--- config.mk ---
export PLATFORM = asap7
export DESIGN_NAME = lv_wdg_scan
export DESIGN_NICKNAME = d
export VERILOG_FILES = /design/src/rtl/lv_wdg_scan.sv
export SDC_FILE = /design/constraint.sdc
export NUM_CORES = 1
export LEC_CHECK = 0
export ABC_CLOCK_PERIOD_IN_PS = 330
export BUFFER_PORTS_ARGS = -buffer_cell BUFx2_ASAP7_75t_R
export CELL_PAD_IN_SITES_DETAIL_PLACEMENT = 1
export CELL_PAD_IN_SITES_GLOBAL_PLACEMENT = 2
export CORE_UTILIZATION = 35
export CORNER = TC
export CTS_CLUSTER_SIZE = 25
export DETAILED_ROUTE_END_ITERATION = 16
export GPL_ROUTABILITY_DRIVEN = 0
export PLACE_DENSITY_LB_ADDON = 0.1
export SLEW_MARGIN = 20
export SYNTH_ARGS = -nofsm -noshare
export SYNTH_HDL_FRONTEND = slang
export SYNTH_SLANG_ARGS = --single-unit
--- constraint.sdc ---
# times in ps, capacitances in fF
create_clock -name i_clk -period 330 [get_ports i_clk]
set_input_delay 49.5 -clock i_clk [delete_from_list [all_inputs] [get_ports i_clk]]
set_output_delay 49.5 -clock i_clk [all_outputs]
set_load 1 [all_outputs]
--- src/rtl/lv_wdg_scan.sv ---
// ---------------------------------------------------------------------------
// lv_wdg_scan -- background register-integrity scanner.
//
// Walks the inclusive address window [SCAN_START_ADDR, SCAN_END_ADDR], one
// read every SCAN_INTV idle cycles, through the register access controller's
// watchdog-scan read port. Each returned data word has its CRC recomputed and
// compared with the stored CRC. Mismatches and ack timeouts are reported as
// one-cycle pulses plus sticky flags. An SPI watchdog-reset pulse restarts
// the interval timer, so scans back off while SPI traffic is active.
//
// Ports:
//   i_clk, i_rst_n          clock, asynchronous active-low reset
//   i_scan_en               scan enable (level)
//   i_spi_rst_wdg           pulse, restarts the interval timer
//   i_err_clr               clears sticky flags and o_err_addr
//   o_wdg_scan_rac_rd_req   read request to access controller
//   o_wdg_scan_rac_addr     read address
//   i_rac_wdg_scan_ack      read ack; data/CRC valid in this cycle
//   i_rac_wdg_scan_data     read data
//   i_rac_wdg_scan_crc      stored CRC of the read data
//   o_crc_err_pulse         one-cycle pulse on CRC mismatch
//   o_to_err_pulse          one-cycle pulse on ack timeout
//   o_crc_err_sticky        sticky CRC error flag
//   o_to_err_sticky         sticky timeout flag
//   o_err_addr              address of the most recent error
//   o_scan_wrap             pulse when the address wraps after SCAN_END_ADDR
// ---------------------------------------------------------------------------
module lv_wdg_scan #(
    parameter int unsigned             REG_AW          = 7,
    parameter int unsigned             REG_DW          = 8,
    parameter int unsigned             REG_CRC_W       = 8,
    parameter logic [REG_AW-1:0]       SCAN_START_ADDR = 7'h00,
    parameter logic [REG_AW-1:0]       SCAN_END_ADDR   = 7'h1F,
    parameter int unsigned             SCAN_INTV       = 256,
    parameter int unsigned             ACK_TO_CYC      = 16,
    parameter logic [REG_CRC_W-1:0]    CRC_POLY        = 8'h07,
    parameter logic [REG_CRC_W-1:0]    CRC_INIT        = 8'hFF
) (
    input  logic                 i_clk,
    input  logic                 i_rst_n,
    input  logic                 i_scan_en,
    input  logic                 i_spi_rst_wdg,
    input  logic                 i_err_clr,
    output logic                 o_wdg_scan_rac_rd_req,
    output logic [REG_AW-1:0]    o_wdg_scan_rac_addr,
    input  logic                 i_rac_wdg_scan_ack,
    input  logic [REG_DW-1:0]    i_rac_wdg_scan_data,
    input  logic [REG_CRC_W-1:0] i_rac_wdg_scan_crc,
    output logic                 o_crc_err_pulse,
    output logic                 o_to_err_pulse,
    output logic                 o_crc_err_sticky,
    output logic                 o_to_err_sticky,
    output logic [REG_AW-1:0]    o_err_addr,
    output logic                 o_scan_wrap
);

    localparam logic [15:0] INTV_LAST = 16'(SCAN_INTV - 1);
    localparam logic [7:0]  TO_LAST   = 8'(ACK_TO_CYC - 1);

    typedef enum logic [1:0] {
        ST_IDLE,
        ST_WAIT,
        ST_REQ,
        ST_CHK
    } state_e;

    state_e                 state_q, state_d;
    logic [15:0]            intv_q, intv_d;
    logic [7:0]             to_q, to_d;
    logic [REG_AW-1:0]      addr_q, addr_d;
    logic [REG_DW-1:0]      data_q, data_d;
    logic [REG_CRC_W-1:0]   crc_q, crc_d;
    logic                   crc_pulse_q, crc_pulse_d;
    logic                   to_pulse_q, to_pulse_d;
    logic                   crc_sticky_q, crc_sticky_d;
    logic                   to_sticky_q, to_sticky_d;
    logic [REG_AW-1:0]      err_addr_q, err_addr_d;
    logic                   wrap_q, wrap_d;
    logic [REG_AW-1:0]      addr_next;
    logic                   addr_at_end;

    // Bitwise MSB-first CRC, unrolled into a single combinational step.
    function automatic logic [REG_CRC_W-1:0] crc_calc(input logic [REG_DW-1:0] d);
        logic [REG_CRC_W-1:0] c;
        logic                 fb;
        c = CRC_INIT;
        for (int unsigned i = 0; i < REG_DW; i++) begin
            fb = c[REG_CRC_W-1] ^ d[REG_DW-1-i];
            c  = {c[REG_CRC_W-2:0], 1'b0};
            if (fb) begin
                c = c ^ CRC_POLY;
            end
        end
        return c;
    endfunction

    assign addr_at_end = (addr_q == SCAN_END_ADDR);
    assign addr_next   = addr_at_end ? SCAN_START_ADDR : addr_q + REG_AW'(1);

    always_comb begin
        state_d      = state_q;
        intv_d       = intv_q;
        to_d         = to_q;
        addr_d       = addr_q;
        data_d       = data_q;
        crc_d        = crc_q;
        crc_pulse_d  = 1'b0;
        to_pulse_d   = 1'b0;
        wrap_d       = 1'b0;
        crc_sticky_d = crc_sticky_q;
        to_sticky_d  = to_sticky_q;
        err_addr_d   = err_addr_q;

        // Clear first so that an error raised below in the same cycle wins.
        if (i_err_clr) begin
            crc_sticky_d = 1'b0;
            to_sticky_d  = 1'b0;
            err_addr_d   = '0;
        end

        unique case (state_q)
            ST_IDLE: begin
                if (i_scan_en) begin
                    state_d = ST_WAIT;
                    intv_d  = '0;
                end
            end
            ST_WAIT: begin
                if (!i_scan_en) begin
                    state_d = ST_IDLE;
                end else if (i_spi_rst_wdg) begin
                    intv_d = '0;
                end else if (intv_q == INTV_LAST) begin
                    state_d = ST_REQ;
                    to_d    = '0;
                end else begin
                    intv_d = intv_q + 16'd1;
                end
            end
            ST_REQ: begin
                // Enable is ignored here: the transaction always finishes.
                if (i_rac_wdg_scan_ack) begin
                    data_d  = i_rac_wdg_scan_data;
                    crc_d   = i_rac_wdg_scan_crc;
                    state_d = ST_CHK;
                end else if (to_q == TO_LAST) begin
                    to_pulse_d  = 1'b1;
                    to_sticky_d = 1'b1;
                    err_addr_d  = addr_q;
                    addr_d      = addr_next;
                    wrap_d      = addr_at_end;
                    intv_d      = '0;
                    state_d     = i_scan_en ? ST_WAIT : ST_IDLE;
                end else begin
                    to_d = to_q + 8'd1;
                end
            end
            ST_CHK: begin
                if (crc_calc(data_q) != crc_q) begin
                    crc_pulse_d  = 1'b1;
                    crc_sticky_d = 1'b1;
                    err_addr_d   = addr_q;
                end
                addr_d  = addr_next;
                wrap_d  = addr_at_end;
                intv_d  = '0;
                state_d = i_scan_en ? ST_WAIT : ST_IDLE;
            end
            default: state_d = ST_IDLE;
        endcase
    end

    always_ff @(posedge i_clk or negedge i_rst_n) begin
        if (!i_rst_n) begin
            state_q      <= ST_IDLE;
            intv_q       <= '0;
            to_q         <= '0;
            addr_q       <= SCAN_START_ADDR;
            data_q       <= '0;
            crc_q        <= '0;
            crc_pulse_q  <= 1'b0;
            to_pulse_q   <= 1'b0;
            crc_sticky_q <= 1'b0;
            to_sticky_q  <= 1'b0;
            err_addr_q   <= '0;
            wrap_q       <= 1'b0;
        end else begin
            state_q      <= state_d;
            intv_q       <= intv_d;
            to_q         <= to_d;
            addr_q       <= addr_d;
            data_q       <= data_d;
            crc_q        <= crc_d;
            crc_pulse_q  <= crc_pulse_d;
            to_pulse_q   <= to_pulse_d;
            crc_sticky_q <= crc_sticky_d;
            to_sticky_q  <= to_sticky_d;
            err_addr_q   <= err_addr_d;
            wrap_q       <= wrap_d;
        end
    end

    // Decoded from the state register so reset drops the request at once and
    // the request always falls in the cycle after the ack.
    assign o_wdg_scan_rac_rd_req = (state_q == ST_REQ);
    assign o_wdg_scan_rac_addr   = addr_q;
    assign o_crc_err_pulse       = crc_pulse_q;
    assign o_to_err_pulse        = to_pulse_q;
    assign o_crc_err_sticky      = crc_sticky_q;
    assign o_to_err_sticky       = to_sticky_q;
    assign o_err_addr            = err_addr_q;
    assign o_scan_wrap           = wrap_q;

endmodule

* After elaboration in Yosys (flattened, before gate mapping) *
Index checks and enable logic that the tools add are counted.

operators by class
  add/sub/neg operators = 3
  $mul = 0
  div/mod/pow operators = 0
  magnitude comparators = 0
  equality and inequality tests = 18
  shift-type cells = 0
  multiplexer cells = 61
  bitwise gates (word level) = 14
  reductions and logical operators = 8

operator list
  cell                                             number
  two-way mux 8 bit                                13
  two-way mux 16 bit                               6
  case mux 16 bit (4 select lines)                 1
  two-way mux 7 bit                                7
  case mux 7 bit (2 select lines)                  2
  two-way mux 3 bit                                8
  inverter 3 bit                                   7
  adder 16 x 1 -> 16 bit (second input constant)   1
  == test 16 x 8 -> 1 bit (second input constant)  1
  case mux 8 bit (2 select lines)                  1
  two-way mux 1 bit                                15
  two-way mux 2 bit                                6
  != test 2 bit (second input constant)            6
  != test 3 bit (second input constant)            3
  adder 8 x 1 -> 8 bit (second input constant)     1
  == test 8 x 4 -> 1 bit (second input constant)   1
  != test 8 bit                                    1
  case mux 2 bit (4 select lines)                  1
  adder 7 x 1 -> 7 bit (second input constant)     1
  == test 7 x 5 -> 1 bit (second input constant)   1
  bitwise XOR 1 bit                                7
  AND reduction 6 bit                              1
  AND reduction 5 bit                              1
  == test 2 bit (second input constant)            2
  9 further kinds                                  10

word-level totals
  register bits = 61
  bits in latches = 0
  memory bits (writable) = 0
  bits in read-only memories = 0
  word-level logic and storage cells = 116
  memories = 0

* Depth between registers and ports, before layout *
Gate-level depths: netlist of run 1.

  depth after elaboration = 26
  depth in mapped cells = 8
  depth with buffers taken out = 7

* Worst setup path before layout of run 1 *
OpenSTA, ideal clock, no wires.

  path kind = flip-flop to flip-flop
  from = register intv_q[0]
  to = register intv_q[12]
  library setup time = 18.5 ps
  data arrival time = 342.6 ps
  required time = 311.5 ps
  slack = -31.1 ps
  cell stages (with the launch flop) = 8
  cells stage by stage = DFFASRHQNx1 > OR4x1 > OR5x1 > BUFx3 > OR3x1 > OR4x1 > XOR2x2 > AND2x4

between the ends
  cells in the longest elaborated chain, start to end = 5
  elaborated cells between the ends (all ways) = 8

ends and longest elaborated chain
  element                           line  source
  from (decl)                       68    logic [15:0] intv_q, intv_d;
  from (signal assigned)            189   intv_q <= intv_d;
  adder 16 x 1 -> 16 bit            137   intv_d = intv_q + 16'd1;
  two-way mux 16 bit                133   end else if (intv_q == INTV_LAST) begin
  two-way mux 16 bit                131   end else if (i_spi_rst_wdg) begin
  two-way mux 16 bit                129   if (!i_scan_en) begin
  case mux 16 bit (4 select lines)  121   unique case (state_q)

Parallel ways exist; a longest one is shown, timed or not. The select of a mux whose other input is x is not followed.
A chain may end at the register's enable or synchronous reset.

* Final worst setup path of run 1 *
  from = register intv_q[3]
  to = register intv_q[12]

Same word-level chain as after synthesis.

==> results of run 1 <==
## cell usage in the layout (no fill, tap or decap), types with 2 or more instances in the layout
cell type     n
OR4x1        18
AOI21x1       8
OR2x2         6
XOR2x2       10
OA21x2       11
OR3x1        20
AND3x1       28
OAI21x1       8
AO221x1       2
AND2x2        5
AO21x1       21
BUFx2        43
NOR2x1       19
AND5x1        7
NOR3x1        2
BUFx3        25
BUFx8         3
XNOR2x2      16
NAND3x1       2
AO32x1        7
NAND2x1      22
INVx1        34
AND4x1        3
DFFASRHQNx1  61
OR5x1         2
TIEHIx1      61
OA211x2       2
BUFx4         9
## sequential cells by signal, indices dropped and copies added (netlist names)
| name | flops |
|---|---|
| o_crc_err_sticky | 1 |
| o_crc_err_pulse | 1 |
| state_q | 2 |
| o_scan_wrap | 1 |
| o_err_addr | 7 |
| to_q | 8 |
| data_q | 8 |
| o_to_err_sticky | 1 |
| crc_q | 8 |
| o_to_err_pulse | 1 |
| o_wdg_scan_rac_addr | 7 |
| intv_q | 16 |
## through the flow
step           instances  area, um^2
4_1_cts              551        60.9
5_1_grt              551        60.9
3_3_place_gp         536        59.1
6_report             551        60.9
2_1_floorplan        394        52.1
3_5_place_dp         536        59.1
## area by class of cell
class                           instances  area (um^2)  area share
Sequential cell                        61         23.1       0.380
Inverter                               35         1.55      0.0254
Multi-Input combinational cell        226         23.9       0.393
Clock buffer                           15         1.79      0.0294
Tap cell                               86         2.51      0.0412
Tie cell                               61         2.67      0.0438
Timing Repair Buffer                   67         5.32      0.0874
## cells by family (layout without fill, tap and decap cells)
logic type | count (synthesis) | after routing | share of synthesized area
compound gates | 65 | 65 | 0.142
xor+xnor | 26 | 26 | 0.0843
buf+inv | 46 | 117 | 0.0480
flops | 61 | 61 | 0.467
other cells | 1 | 61 | 0.000884
simple gates | 135 | 135 | 0.257
## power by group
part / internal (W) / switching, W / leakage (nW) / total, W
registers: 0.000188 / 0.0000261 / 9.80 / 0.000215
logic: 0.000108 / 0.0000998 / 33.2 / 0.000208
clock network: 0.0000975 / 0.0000761 / 2.23 / 0.000174
## routing by layer
| metal | track usage | vias to the layer above | share of wire |
|---|---|---|---|
| M5 | 0.0304 | 0 | 0.040 |
| M2 | 0.151 | 2016 | 0.42 |
| M6 | 0 | 0 | 0 |
| M7 | 0 | - | 0 |
| M3 | 0.132 | 135 | 0.49 |
| M1 | - | 1362 | - |
| M4 | 0.0178 | 39 | 0.052 |
## what timing repair did
item / in CTS / in global routing
setup buffers: 0 / 0
gates resized for setup: 0 / 1
setup endpoints to repair: 0 / 2
## path summary, 6_finish.rpt
kind / startpoint / to / slack (ps) / cells after the start
min in group i_clk: i_rac_wdg_scan_crc[4] / crc_q[4]$_DFFE_PN0P_ / 7 / 2
worst max register to register: intv_q[3]$_DFFE_PN0P_ / intv_q[12]$_DFFE_PN0P_ / 8 / 6
worst min register to register: o_wdg_scan_rac_addr[5]$_DFFE_PN0P_ / o_wdg_scan_rac_addr[5]$_DFFE_PN0P_ / 64 / 1
max in group asynchronous: i_rst_n / data_q[0]$_DFFE_PN0P_ / 232 / 2
worst max-delay path: intv_q[3]$_DFFE_PN0P_ / intv_q[12]$_DFFE_PN0P_ / 8 / 6
worst min-delay path: i_rst_n / intv_q[2]$_DFFE_PN0P_ / 5 / 1
==> flow_summary.toml, run 1 <==
[run_status]
outcome = "complete, no violations"

[synth]
synth_cell_types = 33
synth_largest_area_cell = "DFFASRHQNx1"
ys_seq_area_frac = 0.467
synth_cells = 334
synth_most_common_cell = "DFFASRHQNx1"
synthTopCellsByCount = "DFFASRHQNx1 (61), INVx1 (34), AND3x1 (28), NAND2x1 (22), AO21x1 (21)"
syn_avg_cell_area_um2 = 0.148
synthArstFlopShare = 1.00
synth.area.top_cells = "DFFASRHQNx1 (47%), XNOR2x2 (5.2%), AND3x1 (5.0%), NAND2x1 (3.9%), AO21x1 (3.7%)"
yosys_warnings = 1
synth_top_area_frac = 0.467
ys.flop_type = "DFFASRHQNx1"
netlist_area_um2 = 49.5
yosys_register_bits = 61

[power_and_ir_drop]
power.static_leakage_nw = 45.3
p_total_w = 0.000596
powerDensity_nw_per_um2 = 9790
peakVddDrop_v = 0.00389

[timing]
final_hold_viol_count = 0
slew_headroom = 0.546
min_period_ps = 322
setup-tns-final_ps = 0
finalSetupViolCount = 0
slew_violations = 0
rsz0062_at_grt = "false"
worst_clock_skew_ps = 3.40
fin_ws_ps = 8.31
timing.fmax_mhz = 3110
tightest_slew_ps = 145
post-route-period-util = 0.975
hold_ws_ps = 4.59

[floorplan]
rows = 43
die_h_um = 13.9
die_area_um2 = 193
core_um2 = 137
io_pins = 42
initial_utilization = 0.360
fp.dieW_um = 13.9

[critical_path]
crit_path_max_fanout = 4
slowest_stage = "DFFASRHQNx1"
arrival_ps = 367
crit_buf_inv = 0
crit_type = "register to register"
max_stage_delay_ps = 63
crit_path_end_kind = "register"
crit_family = "simple AND/OR/NAND/NOR gates"
critPathLaunchType = "register"
cpMostUsedCell = "OR4x1"
crit_required_ps = 375
cp_cell_sequence = "OR4x1, OR5x1, OR3x1, OR4x1, XOR2x2, AND2x4"

[route]
wl_m3_um = 493
drt_iter0_markers = 72
wl_m4_um = 53
via_per_inst = 6.45
firstDrtPassIters = 3
m2_length_um = 426
remaining_drc_errors = 0
routed_wl_um = 1010
ant_nets = 0
wl_per_cell_um = 1.84
vias = 3552

[min_path]
min_path_type = "input pin to async pin"

[global_route]
grt_usage = 0.0674
grt_pass1_wl_um = 1660
grt.overflow.total = 0
grt_pass1_vias = 3356
grt_max_degree = 34

[clock_tree]
cts_tree = "built"
root_buffer = "BUFx4"
h-tree-depth = 3
clkSinkCount = 61
clk_pin_slew_ps = 20
cts_buffers = 9
cts_buffer_depth = 2
hold_buffers = 0
clkLatencyLatePin_ps = 62

[place]
dpl.hpwl_um = 757
port_buffers = 41
pre_cts_slack_ps = 8.61

[final_layout]
finalCoreUtilization = 0.444
nets = 483
syn_to_final_growth_pct = 23.1
layout-drive-gt1-share = 0.292
fillers = 902
diodes = 0

[flow_run]
drv_cap = 0
No activity file was read; power rests on OpenSTA's default activity.
==> run 2, diff against run 1 <==
--- a/config.mk
+++ b/config.mk
@@ -5,7 +5,7 @@
 export SDC_FILE = /design/constraint.sdc
 export NUM_CORES = 1
 export LEC_CHECK = 0
-export ABC_CLOCK_PERIOD_IN_PS = 330
+export ABC_CLOCK_PERIOD_IN_PS = 390
 export BUFFER_PORTS_ARGS = -buffer_cell BUFx2_ASAP7_75t_R
 export CELL_PAD_IN_SITES_DETAIL_PLACEMENT = 1
 export CELL_PAD_IN_SITES_GLOBAL_PLACEMENT = 2
==> constraint.sdc (replaced) <==
# times in ps, capacitances in fF
create_clock -name i_clk -period 390 [get_ports i_clk]
set_input_delay 58.5 -clock i_clk [delete_from_list [all_inputs] [get_ports i_clk]]
set_output_delay 58.5 -clock i_clk [all_outputs]
set_load 1 [all_outputs]
==> run 2 against run 1 <==
  * Power down 16%
  * Non-clock buffer count down 12
  * Global-route usage down 0.11 points
  * Die area unchanged
  * Register-to-register slack better by 13 ps
  * Worst setup slack better by 13 ps
  * Sequential power down 14%
  * Combinational power down 20%
  * Sequential share of layout area up 0.66 points
==> flow_summary.toml, run 2 (synthesized netlist as in run 1, its figures left out) <==
[final_layout]
layout-drive-gt1-share = 0.273
nets = 471
largest_reg_flops = 16
final_cell_mix = "DFFASRHQNx1 (61), TIEHIx1 (61), BUFx2 (42), INVx1 (34), AND3x1 (28)"
syn_to_final_growth_pct = 21.0
diodes = 0
fillers = 874
multi_input_area_um2 = 23.9
regMostFlops = "intv_q"
finalCoreUtilization = 0.436
regArea_um2 = 23.1
final_cells = 540

[min_path]
min_path_type = "input pin to register"

[global_route]
grt_pass1_vias = 3384
grt_max_degree = 62
grt_pass1_wl_um = 1650
grt.overflow.total = 0
grt_usage = 0.0663

[timing]
hold_ws_ps = 14.5
final_hold_viol_count = 0
timing.fmax_mhz = 2710
rsz0062_at_grt = "false"
worst_clock_skew_ps = 4.49
post-route-period-util = 0.945
tightest_slew_ps = 199
setup-tns-final_ps = 0
slew_headroom = 0.379
slew_violations = 0
min_period_ps = 369
finalSetupViolCount = 0

[route]
drt_iter0_markers = 105
remaining_drc_errors = 0
wl_m3_um = 490
ant_nets = 0
via_per_inst = 6.41
vias = 3461
routed_wl_um = 969
firstDrtPassIters = 4
m2_length_um = 400
top_layer_used = "M5"
wl_m4_um = 44
wl_per_cell_um = 1.79

[clock_tree]
h-tree-depth = 3
cts_buffers = 9
root_buffer = "BUFx4"
ctsResizeCount = 0
cts_tree = "built"
clkLatencyLatePin_ps = 62
cts_setup_buffers = 0
cts_buffer_depth = 2
hold_buffers = 0
clkSinkCount = 61
clk_pin_slew_ps = 21

[power_and_ir_drop]
power.internal_w = 0.000328
combPwrFrac = 0.331
pwr-share-clk = 0.299
seqPwrFrac = 0.370
p_total_w = 0.000500
power.static_leakage_nw = 43.0
switching_share = 0.343
peakVddDrop_v = 0.00248
power_switching_w = 0.000171
powerDensity_nw_per_um2 = 8350

[floorplan]
initial_utilization = 0.360
core_um2 = 137
fp.dieW_um = 13.9
die_h_um = 13.9
die_area_um2 = 193
io_pins = 42
rows = 43

[critical_path]
crit_path_end_kind = "register"
critPathLaunchType = "register"
crit_type = "register to register"
crit_path_max_fanout = 8
crit_buf_inv = 0
crit_family = "simple AND/OR/NAND/NOR gates"
cp_cell_sequence = "OR4x1, OR5x1, OR3x1, OR4x1, XOR2x2, AND2x4"
slowest_stage = "OR5x1"
max_stage_delay_ps = 73
crit_required_ps = 436
arrival_ps = 414
cpMostUsedCell = "OR4x1"

[run_status]
outcome = "complete, no violations"

[place]
dpl.cell_count = 524
dpl.hpwl_um = 709
port_buffers = 41

[flow_run]
drv_cap = 0
-- run 2: changes by cell type in the layout (fill, tap and decap cells not counted), sizes merged --
cell / previous run / this run
BUF: 82 / 69
INV: 35 / 37
-- run 2: per-layer routing --
metal,up-vias,track usage
M5,0,0.0287
M4,35,0.0185
M2,1960,0.145
M6,0,0
M1,1339,-
M3,127,0.133
M7,-,0
-- run 2: path summary, 6_finish.rpt --
check / startpoint / to / slack (ps) / cells past startpoint
min in group asynchronous: i_rst_n / intv_q[14]$_DFFE_PN0P_ / 34 / 2
max in group asynchronous: i_rst_n / crc_q[5]$_DFFE_PN0P_ / 300 / 2
max: intv_q[2]$_DFFE_PN0P_ / intv_q[12]$_DFFE_PN0P_ / 21 / 6
max reg2reg: intv_q[2]$_DFFE_PN0P_ / intv_q[12]$_DFFE_PN0P_ / 21 / 6
min: i_rac_wdg_scan_crc[1] / crc_q[1]$_DFFE_PN0P_ / 14 / 2
min reg2reg: o_wdg_scan_rac_addr[5]$_DFFE_PN0P_ / o_wdg_scan_rac_addr[5]$_DFFE_PN0P_ / 63 / 1
-- run 2: final cells by class --
class	instances	area share
tie cells	61	0.0446
repair buffers	55	0.0704
clock inverters	2	0.00268
flip-flops and latches	61	0.386
clock buffers	14	0.0287
inverters	35	0.0258
well taps	86	0.0419
multi-input cells	226	0.400
-- run 2: power by group through the flow --
stage / combinational (W) / clock [W] / sequential, W
6_report: 0.000166 / 0.000149 / 0.000185
5_1_grt: 0.000175 / 0.000160 / 0.000188
4_1_cts: 0.000167 / 0.000153 / 0.000185
3_5_place_dp: 0.000167 / 0 / 0.000189
3_3_place_gp: 0.000165 / 0 / 0.000189
2_1_floorplan: 0.000138 / 0 / 0.000187
-- run 2: stage by stage --
step / worst slack (ps) / instance area (um^2)
finish: 21.4 / 59.9
global route: 12.1 / 59.9
CTS: 22.8 / 59.9
detailed placement: 26.7 / 58.0
global placement: 29.1 / 58.0
floorplan: 28.9 / 52.1
==> run 3, diff against run 2 <==
--- a/config.mk
+++ b/config.mk
@@ -5,7 +5,7 @@
 export SDC_FILE = /design/constraint.sdc
 export NUM_CORES = 1
 export LEC_CHECK = 0
-export ABC_CLOCK_PERIOD_IN_PS = 390
+export ABC_CLOCK_PERIOD_IN_PS = 365
 export BUFFER_PORTS_ARGS = -buffer_cell BUFx2_ASAP7_75t_R
 export CELL_PAD_IN_SITES_DETAIL_PLACEMENT = 1
 export CELL_PAD_IN_SITES_GLOBAL_PLACEMENT = 2
==> constraint.sdc (replaced) <==
# times in ps, capacitances in fF
create_clock -name i_clk -period 365 [get_ports i_clk]
set_input_delay 54.75 -clock i_clk [delete_from_list [all_inputs] [get_ports i_clk]]
set_output_delay 54.75 -clock i_clk [all_outputs]
set_load 1 [all_outputs]
==> run 3 against run 2 <==
  * Final cell count rose by 0.74%
  * Critical endpoint unchanged
  * Highest routed layer unchanged
  * Fmax increased by 8.3%
  * Critical path type unchanged
  * Core utilization is 0.41 points higher
  * Combinational power rose by 9.6%
==> flow_summary.toml, run 3 (synthesized netlist as in run 1, its figures left out) <==
[place]
post_dp_cell_area_um2 = 58.4
dpl.hpwl_um = 720
port_buffers = 41

[floorplan]
die_area_um2 = 193
core_um2 = 137
die_h_um = 13.9
initial_utilization = 0.360
fp.dieW_um = 13.9
rows = 43
io_pins = 42

[clock_tree]
clkSinkCount = 61
clkLatencyLatePin_ps = 62
clk_pin_slew_ps = 21
cts_buffers = 9
h-tree-depth = 3
ctsResizeCount = 0
cts_setup_buffers = 0
hold_buffers = 0
cts_tree = "built"
root_buffer = "BUFx4"
cts_buffer_depth = 2

[final_layout]
fillers = 892
finalInstanceArea_um2 = 60.4
regMostFlops = "intv_q"
largest_reg_flops = 16
nets = 475
diodes = 0
layout-drive-gt1-share = 0.279
syn_to_final_growth_pct = 22.2
final_cell_mix = "DFFASRHQNx1 (61), TIEHIx1 (61), BUFx2 (42), INVx1 (34), AND3x1 (28)"

[min_path]
min_path_type = "input pin to register"
hold_depth = 2
hold_start = "i_rac_wdg_scan_crc[1]"
worstHoldEndpoint = "crc_q[1]$_DFFE_PN0P_"

[route]
vias = 3577
firstDrtPassIters = 3
wl_per_cell_um = 1.84
routed_wl_um = 999
drt_iter0_markers = 80
ant_nets = 0
remaining_drc_errors = 0
via_per_inst = 6.58

[timing]
slew_headroom = 0.637
final_hold_viol_count = 0
worst_clock_skew_ps = 4.05
slew_violations = 0
rsz0062_at_grt = "false"
tightest_slew_ps = 116
finalSetupViolCount = 0
post-route-period-util = 0.932
min_period_ps = 340
setup-tns-final_ps = 0
timing.fmax_mhz = 2940

[global_route]
grt_pass1_wl_um = 1630
grt-busiest-layer = "M2"
gr-usage-m3 = 0.137
grt_max_degree = 62
m2_usage = 0.138
use_m4 = 0.0181
grt_pass1_vias = 3504
grt.overflow.total = 0
grt_usage = 0.0658

[power_and_ir_drop]
p_total_w = 0.000551
peakVddDrop_v = 0.00273
powerDensity_nw_per_um2 = 9120
power.static_leakage_nw = 44.2

[critical_path]
critPathLaunchType = "register"
rr_endpoint = "intv_q[12]$_DFFE_PN0P_"
crit_path_end_kind = "register"
r2r_start = "intv_q[1]$_DFFE_PN0P_"
arrival_ps = 386
crit_path_max_fanout = 6
crit_type = "register to register"
rrSetupSlack_ps = 25
crit_required_ps = 411
r2r_cells = 6

[flow_run]
drv_cap = 0

[run_status]
outcome = "complete, no violations"
## run 3: cell types whose count changed in the layout (fill, tap and decap cells not counted)
cell,change
BUFx3,+3
BUFx10,+2
BUFx6f,+1
BUFx8,-1
INVx3,-1
## run 3: cell type report
cell class	count	area, um^2	area share
clock buffers	15	1.95	0.0323
clock inverters	1	0.0875	0.00145
inverters	35	1.55	0.0256
multi-input cells	226	23.9	0.396
flip-flops and latches	61	23.1	0.383
well taps	86	2.51	0.0415
tie cells	61	2.67	0.0441
repair buffers	59	4.62	0.0765
## run 3: critical path, stage by stage, from the launching register on
cell	delay [ps]
DFFASRHQNx1	71
OR4x1	45
OR5x1	52
OR3x1	46
OR4x1	52
XOR2x2	39
AND2x4	18
## run 3: worst max path at each step
stage	endpoint	slack (ps)	start	cells after the start
detailed placement	intv_q[12]$_DFFE_PN0P_	30	intv_q[1]$_DFFE_PN0P_	6
global placement	intv_q[12]$_DFFE_PN0P_	33	intv_q[1]$_DFFE_PN0P_	6
finish	intv_q[12]$_DFFE_PN0P_	25	intv_q[1]$_DFFE_PN0P_	6
floorplan	intv_q[12]$_DFFE_PN0P_	4	intv_q[0]$_DFFE_PN0P_	7
CTS	intv_q[12]$_DFFE_PN0P_	26	intv_q[1]$_DFFE_PN0P_	6
global route	intv_q[12]$_DFFE_PN0P_	18	intv_q[1]$_DFFE_PN0P_	6
## run 3: metrics by stage
stage	std cells	util	worst slack, ps	hold slack, ps
finish	544	0.440	24.7	10.6
global route	544	0.440	17.8	5.60
CTS	544	0.440	25.6	7.45
detailed placement	528	0.425	30.1	64.3
global placement	528	0.425	33.0	63.3
floorplan	394	-	3.90	33.6
## run 3: per-layer routing
layer,vias up,wire [um]
M2,2062,405
M4,38,46
M6,0,0
M3,130,512
M7,-,0
M1,1347,-
M5,0,35
## run 3: where the power goes
part | total (W) | internal [W] | switching, W
Clock | 0.000172 | 0.000100 | 0.0000719
Sequential | 0.000197 | 0.000170 | 0.0000262
Combinational | 0.000182 | 0.0000951 | 0.0000871
